$ cat config.mk
export PLATFORM = ihp-sg13g2
export DESIGN_NAME = wb_arbiter_flat
export DESIGN_NICKNAME = d
export VERILOG_FILES = /design/src/rtl/wb_arbiter_if.sv /design/src/rtl/wb_arbiter.sv /design/src/flat_wrapper.sv
export SDC_FILE = /design/constraint.sdc
export NUM_CORES = 1
export LEC_CHECK = 0
export BUFFER_PORTS_ARGS = -buffer_cell sg13g2_buf_2
export CORE_UTILIZATION = 34
export CTS_CLUSTER_SIZE = 7
export DETAILED_ROUTE_END_ITERATION = 8
export GPL_TIMING_DRIVEN = 0
export HOLD_SLACK_MARGIN = 0.05
export PLACE_DENSITY = 0.92
export SLEW_MARGIN = 10
export SYNTH_ARGS = -nofsm -noshare
export SYNTH_HDL_FRONTEND = slang
export SYNTH_SLANG_ARGS = --single-unit
$ cat constraint.sdc
create_clock -name clk -period 2.2 [get_ports clk]
set_input_delay 0.33 -clock clk [delete_from_list [all_inputs] [get_ports clk]]
set_output_delay 0.33 -clock clk [all_outputs]
set_load 0.05 [all_outputs]
$ cat src/rtl/wb_arbiter_if.sv
// wb_arbiter_if: bundles both master ports, the shared slave port and the grant status of the 2:1 Wishbone arbiter.
// The slave modport is the arbiter's own view; the master modport is the view of whatever drives the masters and the slave.
interface wb_arbiter_if #(
    parameter int AW = 15,
    parameter int DW = 32
);
    logic [AW-1:0] m0_adr_i, m1_adr_i;
    logic [DW-1:0] m0_dat_i, m1_dat_i;
    logic          m0_we_i, m1_we_i;
    logic          m0_stb_i, m1_stb_i;
    logic [DW-1:0] m0_dat_o, m1_dat_o;
    logic          m0_ack_o, m1_ack_o;
    logic          m0_err_o, m1_err_o;
    logic [AW-1:0] s_adr_o;
    logic [DW-1:0] s_dat_o;
    logic          s_we_o, s_stb_o;
    logic [DW-1:0] s_dat_i;
    logic          s_ack_i;
    logic          owner, busy;

    modport slave (
        input  m0_adr_i, m1_adr_i, m0_dat_i, m1_dat_i, m0_we_i, m1_we_i, m0_stb_i, m1_stb_i,
        input  s_dat_i, s_ack_i,
        output m0_dat_o, m1_dat_o, m0_ack_o, m1_ack_o, m0_err_o, m1_err_o,
        output s_adr_o, s_dat_o, s_we_o, s_stb_o, owner, busy
    );

    modport master (
        output m0_adr_i, m1_adr_i, m0_dat_i, m1_dat_i, m0_we_i, m1_we_i, m0_stb_i, m1_stb_i,
        output s_dat_i, s_ack_i,
        input  m0_dat_o, m1_dat_o, m0_ack_o, m1_ack_o, m0_err_o, m1_err_o,
        input  s_adr_o, s_dat_o, s_we_o, s_stb_o, owner, busy
    );
endinterface

$ cat src/rtl/wb_arbiter.sv
// wb_arbiter: two-master round-robin Wishbone arbiter with one-cycle grant latency and a transfer timeout.
module wb_arbiter #(
    parameter int AW  = 15,
    parameter int DW  = 32,
    parameter int TMO = 8
) (
    input  logic           clk,
    input  logic           arstn,
    wb_arbiter_if.slave    bus
);
    localparam logic [0:0]     IDLE = 1'b0;
    localparam logic [0:0]     BUSY = 1'b1;
    localparam logic [TMO-1:0] TLIM = '1;

    logic [0:0]     state_q, state_d;
    logic           owner_q, owner_d;
    logic           last_q, last_d;
    logic [TMO-1:0] tcount_q, tcount_d;
    logic           busy, own_stb, own_we, ack, done, tmo_hit, any_req, both_req;
    logic [AW-1:0]  adr_sel;
    logic [DW-1:0]  dat_sel;

    assign busy     = state_q == BUSY;
    assign own_stb  = owner_q ? bus.m1_stb_i : bus.m0_stb_i;
    assign own_we   = owner_q ? bus.m1_we_i  : bus.m0_we_i;
    assign adr_sel  = owner_q ? bus.m1_adr_i : bus.m0_adr_i;
    assign dat_sel  = owner_q ? bus.m1_dat_i : bus.m0_dat_i;
    assign any_req  = bus.m0_stb_i | bus.m1_stb_i;
    assign both_req = bus.m0_stb_i & bus.m1_stb_i;
    // A slave ack only counts while a grant is held; an ack at terminal count wins over the timeout.
    assign ack      = busy & bus.s_ack_i;
    assign done     = ack & own_stb;
    assign tmo_hit  = busy & own_stb & ~bus.s_ack_i & (tcount_q == TLIM);

    assign bus.s_stb_o  = busy & own_stb;
    assign bus.s_we_o   = busy & own_we;
    assign bus.s_adr_o  = adr_sel;
    assign bus.s_dat_o  = dat_sel;
    assign bus.m0_dat_o = bus.s_dat_i;
    assign bus.m1_dat_o = bus.s_dat_i;
    assign bus.m0_ack_o = ack & ~owner_q;
    assign bus.m1_ack_o = ack & owner_q;
    assign bus.m0_err_o = tmo_hit & ~owner_q;
    assign bus.m1_err_o = tmo_hit & owner_q;
    assign bus.owner    = owner_q;
    assign bus.busy     = busy;

    // Grant from IDLE (round-robin on a tie); release on ack, abort or timeout and remember who was served.
    always_comb begin
        state_d  = state_q;
        owner_d  = owner_q;
        last_d   = last_q;
        tcount_d = tcount_q;
        if (!busy) begin
            if (any_req) begin
                state_d  = BUSY;
                owner_d  = both_req ? ~last_q : bus.m1_stb_i;
                tcount_d = '0;
            end
        end else if (done | ~own_stb | tmo_hit) begin
            state_d  = IDLE;
            last_d   = owner_q;
            tcount_d = '0;
        end else begin
            tcount_d = tcount_q + 1'b1;
        end
    end

    // State registers; last starts at 1 so the first tie after reset goes to master 0.
    always_ff @(posedge clk or negedge arstn) begin
        if (!arstn) begin
            state_q  <= IDLE;
            owner_q  <= 1'b0;
            last_q   <= 1'b1;
            tcount_q <= '0;
        end else begin
            state_q  <= state_d;
            owner_q  <= owner_d;
            last_q   <= last_d;
            tcount_q <= tcount_d;
        end
    end
endmodule

$ cat src/flat_wrapper.sv
// flat-port wrapper written by rule: the top's interface ports become plain ports
module wb_arbiter_flat 
#(
    parameter int AW  = 15,
    parameter int DW  = 32,
    parameter int TMO = 8
)
  (clk, arstn, bus_m0_adr_i, bus_m1_adr_i, bus_m0_dat_i, bus_m1_dat_i, bus_m0_we_i, bus_m1_we_i, bus_m0_stb_i, bus_m1_stb_i, bus_s_dat_i, bus_s_ack_i, bus_m0_dat_o, bus_m1_dat_o, bus_m0_ack_o, bus_m1_ack_o, bus_m0_err_o, bus_m1_err_o, bus_s_adr_o, bus_s_dat_o, bus_s_we_o, bus_s_stb_o, bus_owner, bus_busy);
  wb_arbiter_if #(.AW(AW), .DW(DW)) bus_i ();
  input  logic clk;
  input  logic arstn;
  input wire logic [$bits(bus_i.m0_adr_i)-1:0] bus_m0_adr_i;
  input wire logic [$bits(bus_i.m1_adr_i)-1:0] bus_m1_adr_i;
  input wire logic [$bits(bus_i.m0_dat_i)-1:0] bus_m0_dat_i;
  input wire logic [$bits(bus_i.m1_dat_i)-1:0] bus_m1_dat_i;
  input wire logic [$bits(bus_i.m0_we_i)-1:0] bus_m0_we_i;
  input wire logic [$bits(bus_i.m1_we_i)-1:0] bus_m1_we_i;
  input wire logic [$bits(bus_i.m0_stb_i)-1:0] bus_m0_stb_i;
  input wire logic [$bits(bus_i.m1_stb_i)-1:0] bus_m1_stb_i;
  input wire logic [$bits(bus_i.s_dat_i)-1:0] bus_s_dat_i;
  input wire logic [$bits(bus_i.s_ack_i)-1:0] bus_s_ack_i;
  output wire logic [$bits(bus_i.m0_dat_o)-1:0] bus_m0_dat_o;
  output wire logic [$bits(bus_i.m1_dat_o)-1:0] bus_m1_dat_o;
  output wire logic [$bits(bus_i.m0_ack_o)-1:0] bus_m0_ack_o;
  output wire logic [$bits(bus_i.m1_ack_o)-1:0] bus_m1_ack_o;
  output wire logic [$bits(bus_i.m0_err_o)-1:0] bus_m0_err_o;
  output wire logic [$bits(bus_i.m1_err_o)-1:0] bus_m1_err_o;
  output wire logic [$bits(bus_i.s_adr_o)-1:0] bus_s_adr_o;
  output wire logic [$bits(bus_i.s_dat_o)-1:0] bus_s_dat_o;
  output wire logic [$bits(bus_i.s_we_o)-1:0] bus_s_we_o;
  output wire logic [$bits(bus_i.s_stb_o)-1:0] bus_s_stb_o;
  output wire logic [$bits(bus_i.owner)-1:0] bus_owner;
  output wire logic [$bits(bus_i.busy)-1:0] bus_busy;
  assign bus_i.m0_adr_i = bus_m0_adr_i;
  assign bus_i.m1_adr_i = bus_m1_adr_i;
  assign bus_i.m0_dat_i = bus_m0_dat_i;
  assign bus_i.m1_dat_i = bus_m1_dat_i;
  assign bus_i.m0_we_i = bus_m0_we_i;
  assign bus_i.m1_we_i = bus_m1_we_i;
  assign bus_i.m0_stb_i = bus_m0_stb_i;
  assign bus_i.m1_stb_i = bus_m1_stb_i;
  assign bus_i.s_dat_i = bus_s_dat_i;
  assign bus_i.s_ack_i = bus_s_ack_i;
  assign bus_m0_dat_o = bus_i.m0_dat_o;
  assign bus_m1_dat_o = bus_i.m1_dat_o;
  assign bus_m0_ack_o = bus_i.m0_ack_o;
  assign bus_m1_ack_o = bus_i.m1_ack_o;
  assign bus_m0_err_o = bus_i.m0_err_o;
  assign bus_m1_err_o = bus_i.m1_err_o;
  assign bus_s_adr_o = bus_i.s_adr_o;
  assign bus_s_dat_o = bus_i.s_dat_o;
  assign bus_s_we_o = bus_i.s_we_o;
  assign bus_s_stb_o = bus_i.s_stb_o;
  assign bus_owner = bus_i.owner;
  assign bus_busy = bus_i.busy;
  wb_arbiter #(.AW(AW), .DW(DW), .TMO(TMO)) u_core (.clk(clk), .arstn(arstn), .bus(bus_i));
endmodule
$ cat ihp-sg13g2_excerpts/config.mk
# Excerpt of ihp-sg13g2/config.mk
# A value set with ?= is a default, which the design's own settings replace.
export DONT_USE_CELLS += \
sg13g2_lgcp_1 \
sg13g2_sighold \
sg13g2_slgcp_1 \
sg13g2_dfrbp_2
export CORE_MARGIN ?= 17.5
export PLACE_DENSITY ?= 0.65
export MIN_ROUTING_LAYER    ?= Metal2
export MAX_ROUTING_LAYER    ?= Metal5
$ cat ihp-sg13g2_excerpts/tech.lef
# Excerpt of ihp-sg13g2/lef/sg13g2_tech.lef
LAYER Metal1
  TYPE ROUTING ;
  DIRECTION HORIZONTAL ;
  PITCH 0.42 ;
  WIDTH 0.16 ;
END Metal1
LAYER Metal2
  TYPE ROUTING ;
  DIRECTION VERTICAL ;
  PITCH 0.48 ;
  WIDTH 0.20 ;
END Metal2
LAYER Metal3
  TYPE ROUTING ;
  DIRECTION HORIZONTAL ;
  PITCH 0.42 ;
  WIDTH 0.20 ;
END Metal3
LAYER Metal4
  TYPE ROUTING ;
  DIRECTION VERTICAL ;
  PITCH 0.48 ;
  WIDTH 0.20 ;
END Metal4
LAYER Metal5
  TYPE ROUTING ;
  DIRECTION HORIZONTAL ;
  PITCH 0.42 ;
  WIDTH 0.20 ;
END Metal5
# Excerpt of ihp-sg13g2/lef/sg13g2_stdcell.lef
SITE CoreSite
  CLASS CORE ;
  SIZE 0.48 BY 3.78 ;
END CoreSite
$ cat ihp-sg13g2_excerpts/setRC.tcl
# Excerpt of ihp-sg13g2/setRC.tcl
# kohm/um and pF/um, for estimates until the routed wires are extracted.
set_layer_rc -layer Metal2 -resistance 2.53519E-03 -capacitance 1.69121E-04
set_layer_rc -layer Metal3 -resistance 1.54329E-03 -capacitance 1.82832E-04
set_layer_rc -layer Metal4 -resistance 6.31424E-04 -capacitance 1.66454E-04
set_layer_rc -layer Metal5 -resistance 6.84051E-04 -capacitance 8.57431E-05
set_wire_rc -signal -resistance 2.07259E-03 -capacitance 1.73072E-04
set_wire_rc -clock -resistance 2.48603E-03 -capacitance 1.44812E-04
$ cat ihp-sg13g2_excerpts/cells.lib
/* Parts of the Liberty data used for synthesis and timing (excerpt, values as in the source).
   Cells: for some kinds of gate, the type with the most instances after synthesis (run 1). It also
   covers part of the worst setup path after layout (run 1). Some of that path's arcs have their
   delay table, with only the index points near the path's slews and loads. Other cells, attributes
   and tables are omitted. */
/* ihp-sg13g2/lib/sg13g2_stdcell_typ_1p20V_25C.lib */
library (sg13g2_stdcell_typ_1p20V_25C) {
  delay_model : table_lookup;
  capacitive_load_unit (1,pf);
  leakage_power_unit : "1pW";
  time_unit : "1ns";
  voltage_unit : "1V";
  nom_temperature : 25;
  nom_voltage : 1.2;
  operating_conditions (sg13g2_stdcell_typ_1p20V_25C) {
    process : 1;
    temperature : 25;
    voltage : 1.2;
  }
  lu_table_template (TIMING_DELAY_7x7ds1) {
    variable_1 : input_net_transition;
    variable_2 : total_output_net_capacitance;
  }
  cell (sg13g2_and4_1) {
    area : 14.5152;
    pin (X) {
      direction : "output";
      function : "(A*B*C*D)";
      timing () {
        related_pin : "B";
        timing_sense : positive_unate;
        timing_type : combinational;
        cell_rise (TIMING_DELAY_7x7ds1) {
          index_1 ("0.0186, 0.0966, 0.174, 0.3294");
          index_2 ("0.001, 0.0234, 0.039");
          values ( \
            "0.127583, 0.210797, 0.255763", \
            "0.157046, 0.240545, 0.285983", \
            "0.18056, 0.26552, 0.311143", \
            "0.217087, 0.304998, 0.350972" \
          );
        }
      }
    }
    pin (A) {
      direction : "input";
      capacitance : 0.00236977;
    }
    pin (B) {
      direction : "input";
      capacitance : 0.00249579;
    }
    pin (C) {
      direction : "input";
      capacitance : 0.00249119;
    }
    pin (D) {
      direction : "input";
      capacitance : 0.00249915;
    }
  }
  cell (sg13g2_buf_1) {
    area : 7.2576;
    cell_leakage_power : 110.317;
    pin (X) {
      direction : "output";
      function : "A";
    }
    pin (A) {
      direction : "input";
      capacitance : 0.00226339;
    }
  }
  cell (sg13g2_buf_8) {
    area : 23.5872;
    pin (X) {
      direction : "output";
      function : "A";
      timing () {
        related_pin : "A";
        timing_sense : positive_unate;
        timing_type : combinational;
        cell_rise (TIMING_DELAY_7x7ds1) {
          index_1 ("0.0186, 0.0966");
          index_2 ("0.001, 0.1872, 0.312");
          values ( \
            "0.0558704, 0.128711, 0.172578", \
            "0.0936785, 0.167695, 0.211413" \
          );
        }
      }
    }
    pin (A) {
      direction : "input";
      capacitance : 0.00856578;
    }
  }
  cell (sg13g2_dfrbpq_1) {
    area : 48.9888;
    cell_leakage_power : 510.516;
    pin (Q) {
      direction : "output";
      function : "IQ";
    }
    pin (CLK) {
      direction : "input";
      capacitance : 0.00276968;
    }
    pin (D) {
      direction : "input";
      capacitance : 0.00141962;
    }
    pin (RESET_B) {
      direction : "input";
      capacitance : 0.00508666;
    }
    ff (IQ,IQN) {
      clear : "RESET_B'";
      clocked_on : "CLK";
      next_state : "D";
    }
  }
  cell (sg13g2_mux2_1) {
    area : 18.144;
    cell_leakage_power : 246.339;
    pin (X) {
      direction : "output";
      function : "(!S*A0)+(S*A1)";
    }
    pin (A0) {
      direction : "input";
      capacitance : 0.00278055;
    }
    pin (A1) {
      direction : "input";
      capacitance : 0.00288461;
    }
    pin (S) {
      direction : "input";
      capacitance : 0.00505031;
    }
  }
  cell (sg13g2_nand2_1) {
    area : 7.2576;
    cell_leakage_power : 81.2456;
    pin (Y) {
      direction : "output";
      function : "!(A*B)";
    }
    pin (A) {
      direction : "input";
      capacitance : 0.00288593;
    }
    pin (B) {
      direction : "input";
      capacitance : 0.00297812;
    }
  }
  cell (sg13g2_nand3_1) {
    area : 9.072;
    pin (Y) {
      direction : "output";
      function : "!(A*B*C)";
      timing () {
        related_pin : "B";
        timing_sense : negative_unate;
        timing_type : combinational;
        cell_fall (TIMING_DELAY_7x7ds1) {
          index_1 ("0.0186, 0.0966");
          index_2 ("0.001, 0.0234, 0.039");
          values ( \
            "0.0533148, 0.188643, 0.281644", \
            "0.0793009, 0.223065, 0.316535" \
          );
        }
      }
    }
    pin (A) {
      direction : "input";
      capacitance : 0.00287977;
    }
    pin (B) {
      direction : "input";
      capacitance : 0.00300949;
    }
    pin (C) {
      direction : "input";
      capacitance : 0.00297917;
    }
  }
  cell (sg13g2_nor2_1) {
    area : 7.2576;
    cell_leakage_power : 82.9235;
    pin (Y) {
      direction : "output";
      function : "!(A+B)";
      timing () {
        related_pin : "B";
        timing_sense : negative_unate;
        timing_type : combinational;
        cell_rise (TIMING_DELAY_7x7ds1) {
          index_1 ("0.0186, 0.0966");
          index_2 ("0.001, 0.0234, 0.039");
          values ( \
            "0.0354437, 0.167884, 0.257977", \
            "0.0583183, 0.203188, 0.293381" \
          );
        }
      }
    }
    pin (A) {
      direction : "input";
      capacitance : 0.00304068;
    }
    pin (B) {
      direction : "input";
      capacitance : 0.00291906;
    }
  }
}
# Word-level counts from Yosys, hierarchy flattened
# Index checks and enable logic that the tools add are counted.
[totals] ff_bits=11 latchBits=0 ramBits=0 romBits=0 word_cells=39 n_memories=0
[op_classes] add_sub_neg=1 n_mul=0 n_div=0 magnitude_cmp=0 n_eq_ne=1 shifts=0 mux=11 bitwise_logic=19 reduce_logical=3
[ops] op="32-bit 2-to-1 mux" count=1
[ops] op="8-bit 2-to-1 mux" count=3
[ops] op="15-bit 2-to-1 mux" count=1
[ops] op="1-bit bitwise AND" count=11
[ops] op="8-bit by 1-bit adder with 8-bit output, second input constant" count=1
[ops] op="8-bit == test, second input constant" count=1
[ops] op="1-bit 2-to-1 mux" count=6
[ops] op="1-bit inverter" count=5
[ops] op="2-bit AND reduction" count=2
[ops] op="1-bit OR" count=3
[ops] op="2-bit nonzero test" count=1

# Logic depth before layout (Yosys ltp)
# Gate-level depths: netlist (run 1).
[logic_depth] word_depth=7 ltp_mapped=5

# Worst setup path after synthesis (run 1)
# OpenSTA, ideal clock, no wires.
[synth_timing] path_kind="reg-to-output" from="register u_core.owner_q (netlist: u_core.bus.owner)" to="output port bus_m0_err_o" arrival_time_ns=1.225 path_slack_ns=0.645 path_stages_with_launch=6 n_path_buf=1 cell_sequence="dfrbpq_1 > buf_8 > mux2_2 > and4_2 > nand3_1 > nor2_1"
[synth_via] elab_chain_cells=5 word_cells_on_any_way=6
[synth_rtl] element="start: declaration" line_no="wb_arbiter.sv:16" source="logic owner_q, owner_d;"
[synth_rtl] element="start signal: assignment" line_no="wb_arbiter.sv:78" source="owner_q <= owner_d;"
[synth_rtl] element="1-bit 2-to-1 mux" line_no="wb_arbiter.sv:24" source="assign own_stb = owner_q ? bus.m1_stb_i : bus.m0_stb_i;"
[synth_rtl] element="1-bit bitwise AND (3 in series)" line_no="wb_arbiter.sv:33" source="assign tmo_hit = busy & own_stb & ~bus.s_ack_i & (tcount_q == TLIM);"
[synth_rtl] element="1-bit bitwise AND *" line_no="wb_arbiter.sv:43" source="assign bus.m0_err_o = tmo_hit & ~owner_q;"
[synth_rtl] element="end: declaration" line_no="flat_wrapper.sv:26" source="output wire logic [$bits(bus_i.m0_err_o)-1:0] bus_m0_err_o;"
# Every way passes the cells marked *; elsewhere a longest branch is shown, timed or not.

# Final worst setup path (run 1)
[layout_timing] from="register u_core.tcount_q[0]" to="output port bus_m0_err_o"
[layout_via] elab_chain_cells=3
[layout_rtl] element="start: declaration" line_no="wb_arbiter.sv:18" source="logic [TMO-1:0] tcount_q, tcount_d;"
[layout_rtl] element="start signal: assignment" line_no="wb_arbiter.sv:80" source="tcount_q <= tcount_d;"
[layout_rtl] element="8-bit == test" line_no="wb_arbiter.sv:33"
[layout_rtl] element="1-bit bitwise AND" line_no="wb_arbiter.sv:33"
[layout_rtl] element="1-bit bitwise AND" line_no="wb_arbiter.sv:43"
# Every way passes these cells.

# Cells and area after synthesis (run 1), for the excerpt's cell types
[synth_cells_by_type] lib_cell="buf_1" count=69 area_um2=500.8
[synth_cells_by_type] lib_cell="mux2_1" count=48 area_um2=870.9
[synth_cells_by_type] lib_cell="dfrbpq_1" count=11 area_um2=538.9
[synth_cells_by_type] lib_cell="nand2_1" count=8 area_um2=58.1
[synth_cells_by_type] lib_cell="nor2_1" count=8 area_um2=58.1
[synth_cells_by_type] lib_cell="nand3_1" count=5 area_um2=45.4
[synth_cells_by_type] lib_cell="buf_8" count=2 area_um2=47.2
[synth_cells_by_type] lib_cell="and4_1" count=1 area_um2=14.5
[synth_cells_by_type] lib_cell="other types (15)" count=40 area_um2=393.7
[synth_cells_by_type] lib_cell="all cells" count=192 area_um2=2527.5

# Cell delays on the worst setup path of the routed design (run 1)
# Loads are pin plus wire capacitance. Wire resistance can move a delay away from a plain table lookup.
[layout_launch] path_kind="reg-to-output" launch_clock_arrival_ns=0.1674
[layout_arcs] lib_cell="dfrbpq_1" pins="CLK to Q" edges="rise to rise" wire_delay_in_ns=0.0000 input_slew_ns=0.0428 fanout=6 output_load_pF=0.0231 cell_delay_ns=0.2323
[layout_arcs] lib_cell="and4_1" pins="B to X" edges="rise to rise" wire_delay_in_ns=0.0003 input_slew_ns=0.1001 fanout=1 output_load_pF=0.0091 cell_delay_ns=0.1883
[layout_arcs] lib_cell="buf_8" pins="A to X" edges="rise to rise" wire_delay_in_ns=0.0000 input_slew_ns=0.0605 fanout=7 output_load_pF=0.0277 cell_delay_ns=0.0866
[layout_arcs] lib_cell="and4_2" pins="D to X" edges="rise to rise" wire_delay_in_ns=0.0003 input_slew_ns=0.0284 fanout=4 output_load_pF=0.0172 cell_delay_ns=0.2064
[layout_arcs] lib_cell="nand3_1" pins="B to Y" edges="rise to fall" wire_delay_in_ns=0.0001 input_slew_ns=0.0682 fanout=2 output_load_pF=0.0082 cell_delay_ns=0.1147
[layout_arcs] lib_cell="nor2_1" pins="B to Y" edges="fall to rise" wire_delay_in_ns=0.0001 input_slew_ns=0.0935 fanout=1 output_load_pF=0.0039 cell_delay_ns=0.0761
[layout_arcs] lib_cell="buf_2" pins="A to X" edges="rise to rise" wire_delay_in_ns=0.0000 input_slew_ns=0.0632 fanout=1 output_load_pF=0.0524 cell_delay_ns=0.1557
[layout_path_end] arrival_time_ns=1.2291 required_time_ns=1.8700 path_slack_ns=0.6409

==> results of run 1 <==
[cell usage in the layout, fill, tap and decap left out, types with 2 or more instances in the layout]
cell,n
nand3_1,5
nand4_1,2
a21oi_1,7
nor3_1,3
nor2_1,8
a21o_1,3
nand2_1,8
dfrbpq_1,11
o21ai_1,7
inv_1,7
buf_2,219
mux2_1,48
buf_4,3
and2_1,4
buf_8,2
buf_1,75
[registers in the layout, indices dropped and copies added, names as in the netlist]
| name | cells |
|---|---|
| u_core.tcount_q | 8 |
| u_core.bus.owner | 1 |
| u_core.last_q | 1 |
| u_core.bus.busy | 1 |
[per-stage QoR]
stage               cells  power (mW)  cell area, um2
detailed placement    417        1.89            4560
floorplan             192        1.44            2530
CTS                   421        1.98            4610
global route          421        2.06            4610
global placement      411        1.84            4510
finish                421        1.98            4610
[worst max-delay path: stages, from the launching register on]
cell and delay (ns):
dfrbpq_1 0.23, and4_1 0.19, buf_8 0.09, and4_2 0.21, nand3_1 0.11, nor2_1 0.08
buf_2 0.16
[power groups by stage]
stage | Clock [mW] | Combinational [mW] | Sequential, mW
finish | 0.0942 | 1.55 | 0.336
global placement | 0 | 1.50 | 0.338
detailed placement | 0 | 1.55 | 0.340
floorplan | 0 | 1.07 | 0.366
CTS | 0.0959 | 1.55 | 0.336
global route | 0.102 | 1.62 | 0.341
[synthesized netlist by cell type]
library cell,number
nand2_1,8
a21oi_1,7
and4_1,1
nand2_2,1
a21oi_2,1
inv_1,6
nor2b_1,1
buf_1,69
nand4_1,2
or3_1,1
nor2b_2,1
and2_1,4
dfrbpq_1,11
nand3_1,5
xor2_1,1
o21ai_1,7
mux2_1,48
a21o_1,3
nor2_1,8
and4_2,1
nor3_1,3
mux2_2,1
buf_8,2
[area by class of cell]
type                    instances  area (um2)
plain buffers                  71         548
multi-input cells             104        1410
flip-flops and latches         11         539
fillers                       394        2540
repair buffers                225        2030
clock buffers                   3        43.5
inverters                       6        32.7
clock inverters                 1        5.44
[how the worst min path moves through the flow]
stage / endpoint / slack [ns] / cells after the start
2_1_floorplan: u_core.tcount_q[3] / 0.28 / 2
3_3_place_gp: u_core.tcount_q[3] / 0.30 / 2
3_5_place_dp: u_core.tcount_q[3] / 0.31 / 2
4_1_cts: u_core.tcount_q[3] / 0.32 / 2
5_1_grt: u_core.tcount_q[3] / 0.34 / 2
6_report: u_core.tcount_q[3] / 0.32 / 2
[routing by layer]
layer | global-route usage, % | wire, um | part of all wire [%]
Metal3 | 16.1 | 5660 | 43
Metal2 | 30.1 | 7040 | 54
Metal5 | 0 | 11 | 0.084
Metal4 | 0 | 418 | 3.2
[logic make-up (layout without fill, tap and decap cells)]
group	after synthesis	count (layout)	share of synthesized area [%]
AOI/OAI and AO/OA	18	18	7.11
xor gates and xnor gates	1	1	0.574
buffers and inverters	77	306	23.0
DFF	11	11	21.3
muxes	49	49	35.2
and+or+nand+nor	36	36	12.8
==> flow_metrics.env, run 1 <==
export IMPL_viasPerCell=4.93
export IMPL_worst_slack_ns=0.641
export IMPL_startpoint_type="flip-flop"
export IMPL_clockBufferDepth=2
export IMPL_synth_fp_nets=325
export IMPL_r2r_slack_ns=1.15
export IMPL_synth_seq_cells=11
export IMPL_synth_top_area_cell="mux2_1"
export IMPL_routabilityCongestion=0.553
export IMPL_final_setup_viol_count=0
export IMPL_crit_type="flip-flop to primary output"
export IMPL_ir_drop_mv=8.71
export IMPL_htreeDepth=1
export IMPL_worst_pin_slew_ns=0.373
export IMPL_hold_viol=0
export IMPL_core_area_um2=7150
export IMPL_timing_hold_ws_ns=0.316
export IMPL_drt_iter0_drc=162
export IMPL_status="finished clean"
export IMPL_first_global_vias=1937
export IMPL_cts_root_buf="buf_4"
export IMPL_grt_pass1_wl_um=17400
export IMPL_insertion_delay_ns=0.17
export IMPL_clockPowerShare_pct=4.8
export IMPL_hp_class="flip-flop to flip-flop"
export IMPL_antenna_diode_count=0
export IMPL_nWellTaps=0
export IMPL_endpoint_kind="primary output"
export IMPL_cts_made_buffers=3
export IMPL_wl_um=13100
export IMPL_tns_ns=0
export IMPL_cts_resized_gates=0
export IMPL_p_per_area_nw_per_um2=430
export IMPL_syn2layout_area_growth_pct=82.3
export IMPL_crit_fanout=7
export IMPL_fin_nets=555
export IMPL_postRouteAntennaNets=0
export IMPL_ff2ff_path_depth=5
export IMPL_cts_tree="built"
export IMPL_max_freq_mhz=641
export IMPL_die_w_um=121
export IMPL_utilization_pct=64.5
export IMPL_pre_cts_slack_ns=0.756
export IMPL_drc_errors=0
export IMPL_path_clk_slew_ns=0.04
export IMPL_overflow=0
export IMPL_cts_setup_buffers=0
export IMPL_rows=22
export IMPL_grt_antenna_before_repair=0
export IMPL_min_period_ns=1.56
export IMPL_io_pins=252
export IMPL_netSwitchingFraction_pct=52.2
export IMPL_p_leak_nw=195
export IMPL_crit_path_start="u_core.tcount_q[0]"
export IMPL_synth_cells=192
export IMPL_r2r_end="u_core.last_q"
export IMPL_intPower_mw=0.946
export IMPL_syn_cell_area_um2=2530
export IMPL_arrival_ns=1.23
export IMPL_slew_headroom_pct=85.1
export IMPL_seq_area_frac_synth_pct=21.3
export IMPL_grt_max_degree=9
export IMPL_holdCritStartpoint="u_core.tcount_q[3]"
export IMPL_portBuffers=219
export IMPL_slew_violations=0
export IMPL_drv_fanout=0
export IMPL_ys_types=23
export IMPL_synth_top_area_share_pct=34.5
export IMPL_power_frac_seq_pct=17.0
export IMPL_ys_warn_count=1
export IMPL_clock_skew_ns=0.00104
export IMPL_max_cap_viol_count=0
export IMPL_required_ns=1.87
export IMPL_fin_crit_sh_pct=70.9
export IMPL_rsz0062_at_grt="no"
export IMPL_dieHeight_um=121
export IMPL_rr_startpoint="u_core.tcount_q[0]"
export IMPL_grt_usage_pct=11.1
export IMPL_first_pass_iters=4
export IMPL_clkSinkCount=11
export IMPL_initial_core_util_pct=35.4
export IMPL_die_area_um2=14700
export IMPL_avgSynthCellArea_um2=13.2
export IMPL_worstSetupEndpoint="bus_m0_err_o"
export IMPL_wl_per_cell_um=31.2
export IMPL_holdBufCountCts=0
export IMPL_dp_hpwl_um=12300
export IMPL_p_comb_share_pct=78.3
export IMPL_drive_gt1_share_pct=54.4
export IMPL_via_count=2077
export IMPL_p_switching_mw=1.03
export IMPL_synth_area_leaders="mux2_1 34%, dfrbpq_1 21%, buf_1 20%"
Note: power is estimated with default switching activity, not from simulation.
==> inputs of run 2 (changes only) <==
- ABC_AREA: not set -> 1
- CORE_UTILIZATION: 34 -> 32
- PLACE_DENSITY: 0.92 -> 0.88
- clock period: 2.2 -> 1.5 ns (I/O delays scaled with it)
==> run 2 against run 1 <==
Clock power is 43% higher. Critical endpoint is now bus_s_dat_o[0]. Clock skew hardly changed. Power is 49% higher. Wire length is 4.1% lower. Critical path type unchanged. Area after synthesis is 0.79% higher. Setup slack worse by 0.54 ns.
==> flow_metrics.env, run 2 <==
export IMPL_status="finished clean"
export IMPL_timing_hold_ws_ns=0.242
export IMPL_largest_reg_flops=8
export IMPL_die_area_um2=15400
export IMPL_grt_antenna_before_repair=0
export IMPL_cts_root_buf="buf_4"
export IMPL_n_fill_cell=424
export IMPL_grt_usage_pct=10.6
export IMPL_synth_top_area_share_pct=33.5
export IMPL_postRouteAntennaNets=0
export IMPL_cts_made_buffers=3
export IMPL_drive_gt1_share_pct=55.9
export IMPL_cp_slowest_stage_delay_ns=0.23
export IMPL_grt_max_degree=9
export IMPL_drt_iter0_drc=67
export IMPL_drv_fanout=0
export IMPL_crit_type="flip-flop to primary output"
export IMPL_path_delay_family="buffers and inverters"
export IMPL_via_count=2030
export IMPL_hold_viol=0
export IMPL_endpoint_kind="primary output"
export IMPL_use_metal3_pct=15.4
export IMPL_avgSynthCellArea_um2=12.7
export IMPL_synth_fp_nets=333
export IMPL_synth_top_area_cell="mux2_1"
export IMPL_crit_path_cell_trace="buf_16 -> buf_4 -> buf_2 -> buf_4 -> mux2_1 -> buf_2"
export IMPL_startpoint_type="flip-flop"
export IMPL_wl_per_cell_um=29.1
export IMPL_final_cell_mix="222 x buf_2, 69 x buf_1, 47 x mux2_1"
export IMPL_nWellTaps=0
export IMPL_initial_core_util_pct=33.0
export IMPL_clockBufferDepth=2
export IMPL_ys_flop_type="dfrbpq_1"
export IMPL_portBuffers=219
export IMPL_first_global_vias=2033
export IMPL_viasPerCell=4.69
export IMPL_fin_nets=567
export IMPL_cts_tree="built"
export IMPL_max_cap_viol_count=0
export IMPL_metal2_usage_pct=28.0
export IMPL_worst_pin_slew_ns=0.213
export IMPL_arrival_ns=1.17
export IMPL_htreeDepth=1
export IMPL_dp_hpwl_um=11700
export IMPL_yosysMostFrequentCell="buf_1"
export IMPL_seq_area_frac_synth_pct=21.2
export IMPL_wl_um=12600
export IMPL_slew_violations=0
export IMPL_regMostFlops="u_core.tcount_q"
export IMPL_place_area_um2=4590
export IMPL_path_buf_inv=5
export IMPL_fin_crit_sh_pct=93.0
export IMPL_synthTopCellsByCount="65 x buf_1, 47 x mux2_1, 22 x nand2_1"
export IMPL_antenna_diode_count=0
export IMPL_tns_ns=0
export IMPL_utilization_pct=61.1
export IMPL_min_period_ns=1.39
export IMPL_grt_pass1_wl_um=17500
export IMPL_insertion_delay_ns=0.17
export IMPL_slew_headroom_pct=91.5
export IMPL_core_area_um2=7720
export IMPL_clock_skew_ns=0.000753
export IMPL_synth_area_leaders="mux2_1 33%, dfrbpq_1 21%, buf_1 19%"
export IMPL_clkSinkCount=11
export IMPL_hp_class="input port to async pin"
export IMPL_final_setup_viol_count=0
export IMPL_max_freq_mhz=717
export IMPL_rsz0062_at_grt="no"
export IMPL_post_route_cell_area_um2=4720
export IMPL_synth_cells=200
export IMPL_required_ns=1.27
export IMPL_routabilityCongestion=0.626
export IMPL_ys_warn_count=1
export IMPL_syn_cell_area_um2=2550
export IMPL_dieHeight_um=124
export IMPL_crit_fanout=8
export IMPL_p_leak_nw=228
export IMPL_layout_commonest_cell="buf_2"
export IMPL_first_pass_iters=6
export IMPL_rows=23
export IMPL_synth_seq_cells=11
export IMPL_path_clk_slew_ns=0.04
export IMPL_busiest_layer="Metal2"
export IMPL_use_metal4_pct=0.579
export IMPL_p_per_area_nw_per_um2=625
export IMPL_io_pins=252
export IMPL_ir_drop_mv=4.97
export IMPL_syn2layout_area_growth_pct=85.3
export IMPL_drc_errors=0
export IMPL_crit_slowest_cell="dfrbpq_1"
export IMPL_ys_types=20
export IMPL_overflow=0
export IMPL_die_w_um=124
## run 2: kinds of logic (layout without fill, tap and decap cells)
logic type | Yosys count | after routing | share of synthesized area (%)
buffers and inverters | 77 | 310 | 23.8
XOR/XNOR | 3 | 3 | 1.71
AND/OR/NAND/NOR | 54 | 54 | 17.0
AO/OA/AOI/OAI | 8 | 8 | 2.85
multiplexers | 47 | 47 | 33.5
flip-flops | 11 | 11 | 21.2
## run 2: final cells by class
class                           instances  area (um2)  share of cell area (%)
Buffer                                 70         555                    11.8
Clock buffer                            3        43.5                   0.923
Clock inverter                          1        5.44                   0.115
Inverter                                7        52.6                    1.11
Multi-Input combinational cell        112        1420                    30.0
Sequential cell                        11         539                    11.4
Timing Repair Buffer                  229        2110                    44.6
## run 2: metal layers
layer   vias up  wire length, um
Metal1     1067                -
Metal2      925             6900
Metal3       38             5390
Metal4        0              303
Metal5        -                0
## run 2: report_power, final
group / total (mW) / switching [mW] / internal, mW
sequential: 0.507 / 0.0312 / 0.476
combinational: 2.31 / 1.41 / 0.895
clock: 0.135 / 0.0590 / 0.0754
## run 2: worst paths after layout
kind                               startpoint                 end  slack, ns  cells past startpoint
max                          u_core.bus.owner      bus_s_dat_o[0]       0.11                      6
min in group clk                 bus_m1_stb_i    u_core.bus.owner       0.27                      3
min reg2reg                u_core.tcount_q[7]  u_core.tcount_q[7]       0.29                      2
max in group asynchronous               arstn    u_core.bus.owner       0.98                      2
min                                     arstn  u_core.tcount_q[7]       0.24                      1
max reg2reg                  u_core.bus.owner  u_core.tcount_q[3]       0.28                     10
## run 2: through the flow
stage | setup WS (ns) | power (mW) | cells
2_1_floorplan | 0.0313 | 2.12 | 200
3_3_place_gp | 0.365 | 2.68 | 419
3_5_place_dp | 0.0270 | 2.76 | 427
4_1_cts | 0.0115 | 2.91 | 432
5_1_grt | 0.00447 | 3.07 | 433
6_report | 0.106 | 2.95 | 433
## run 2: repair_timing
| action | CTS | global route |
|---|---|---|
| resized for setup | 5 | 10 |
| endpoints found under the setup margin | 34 | 32 |
| setup buffers | 1 | 1 |
| hold buffers | 0 | 0 |
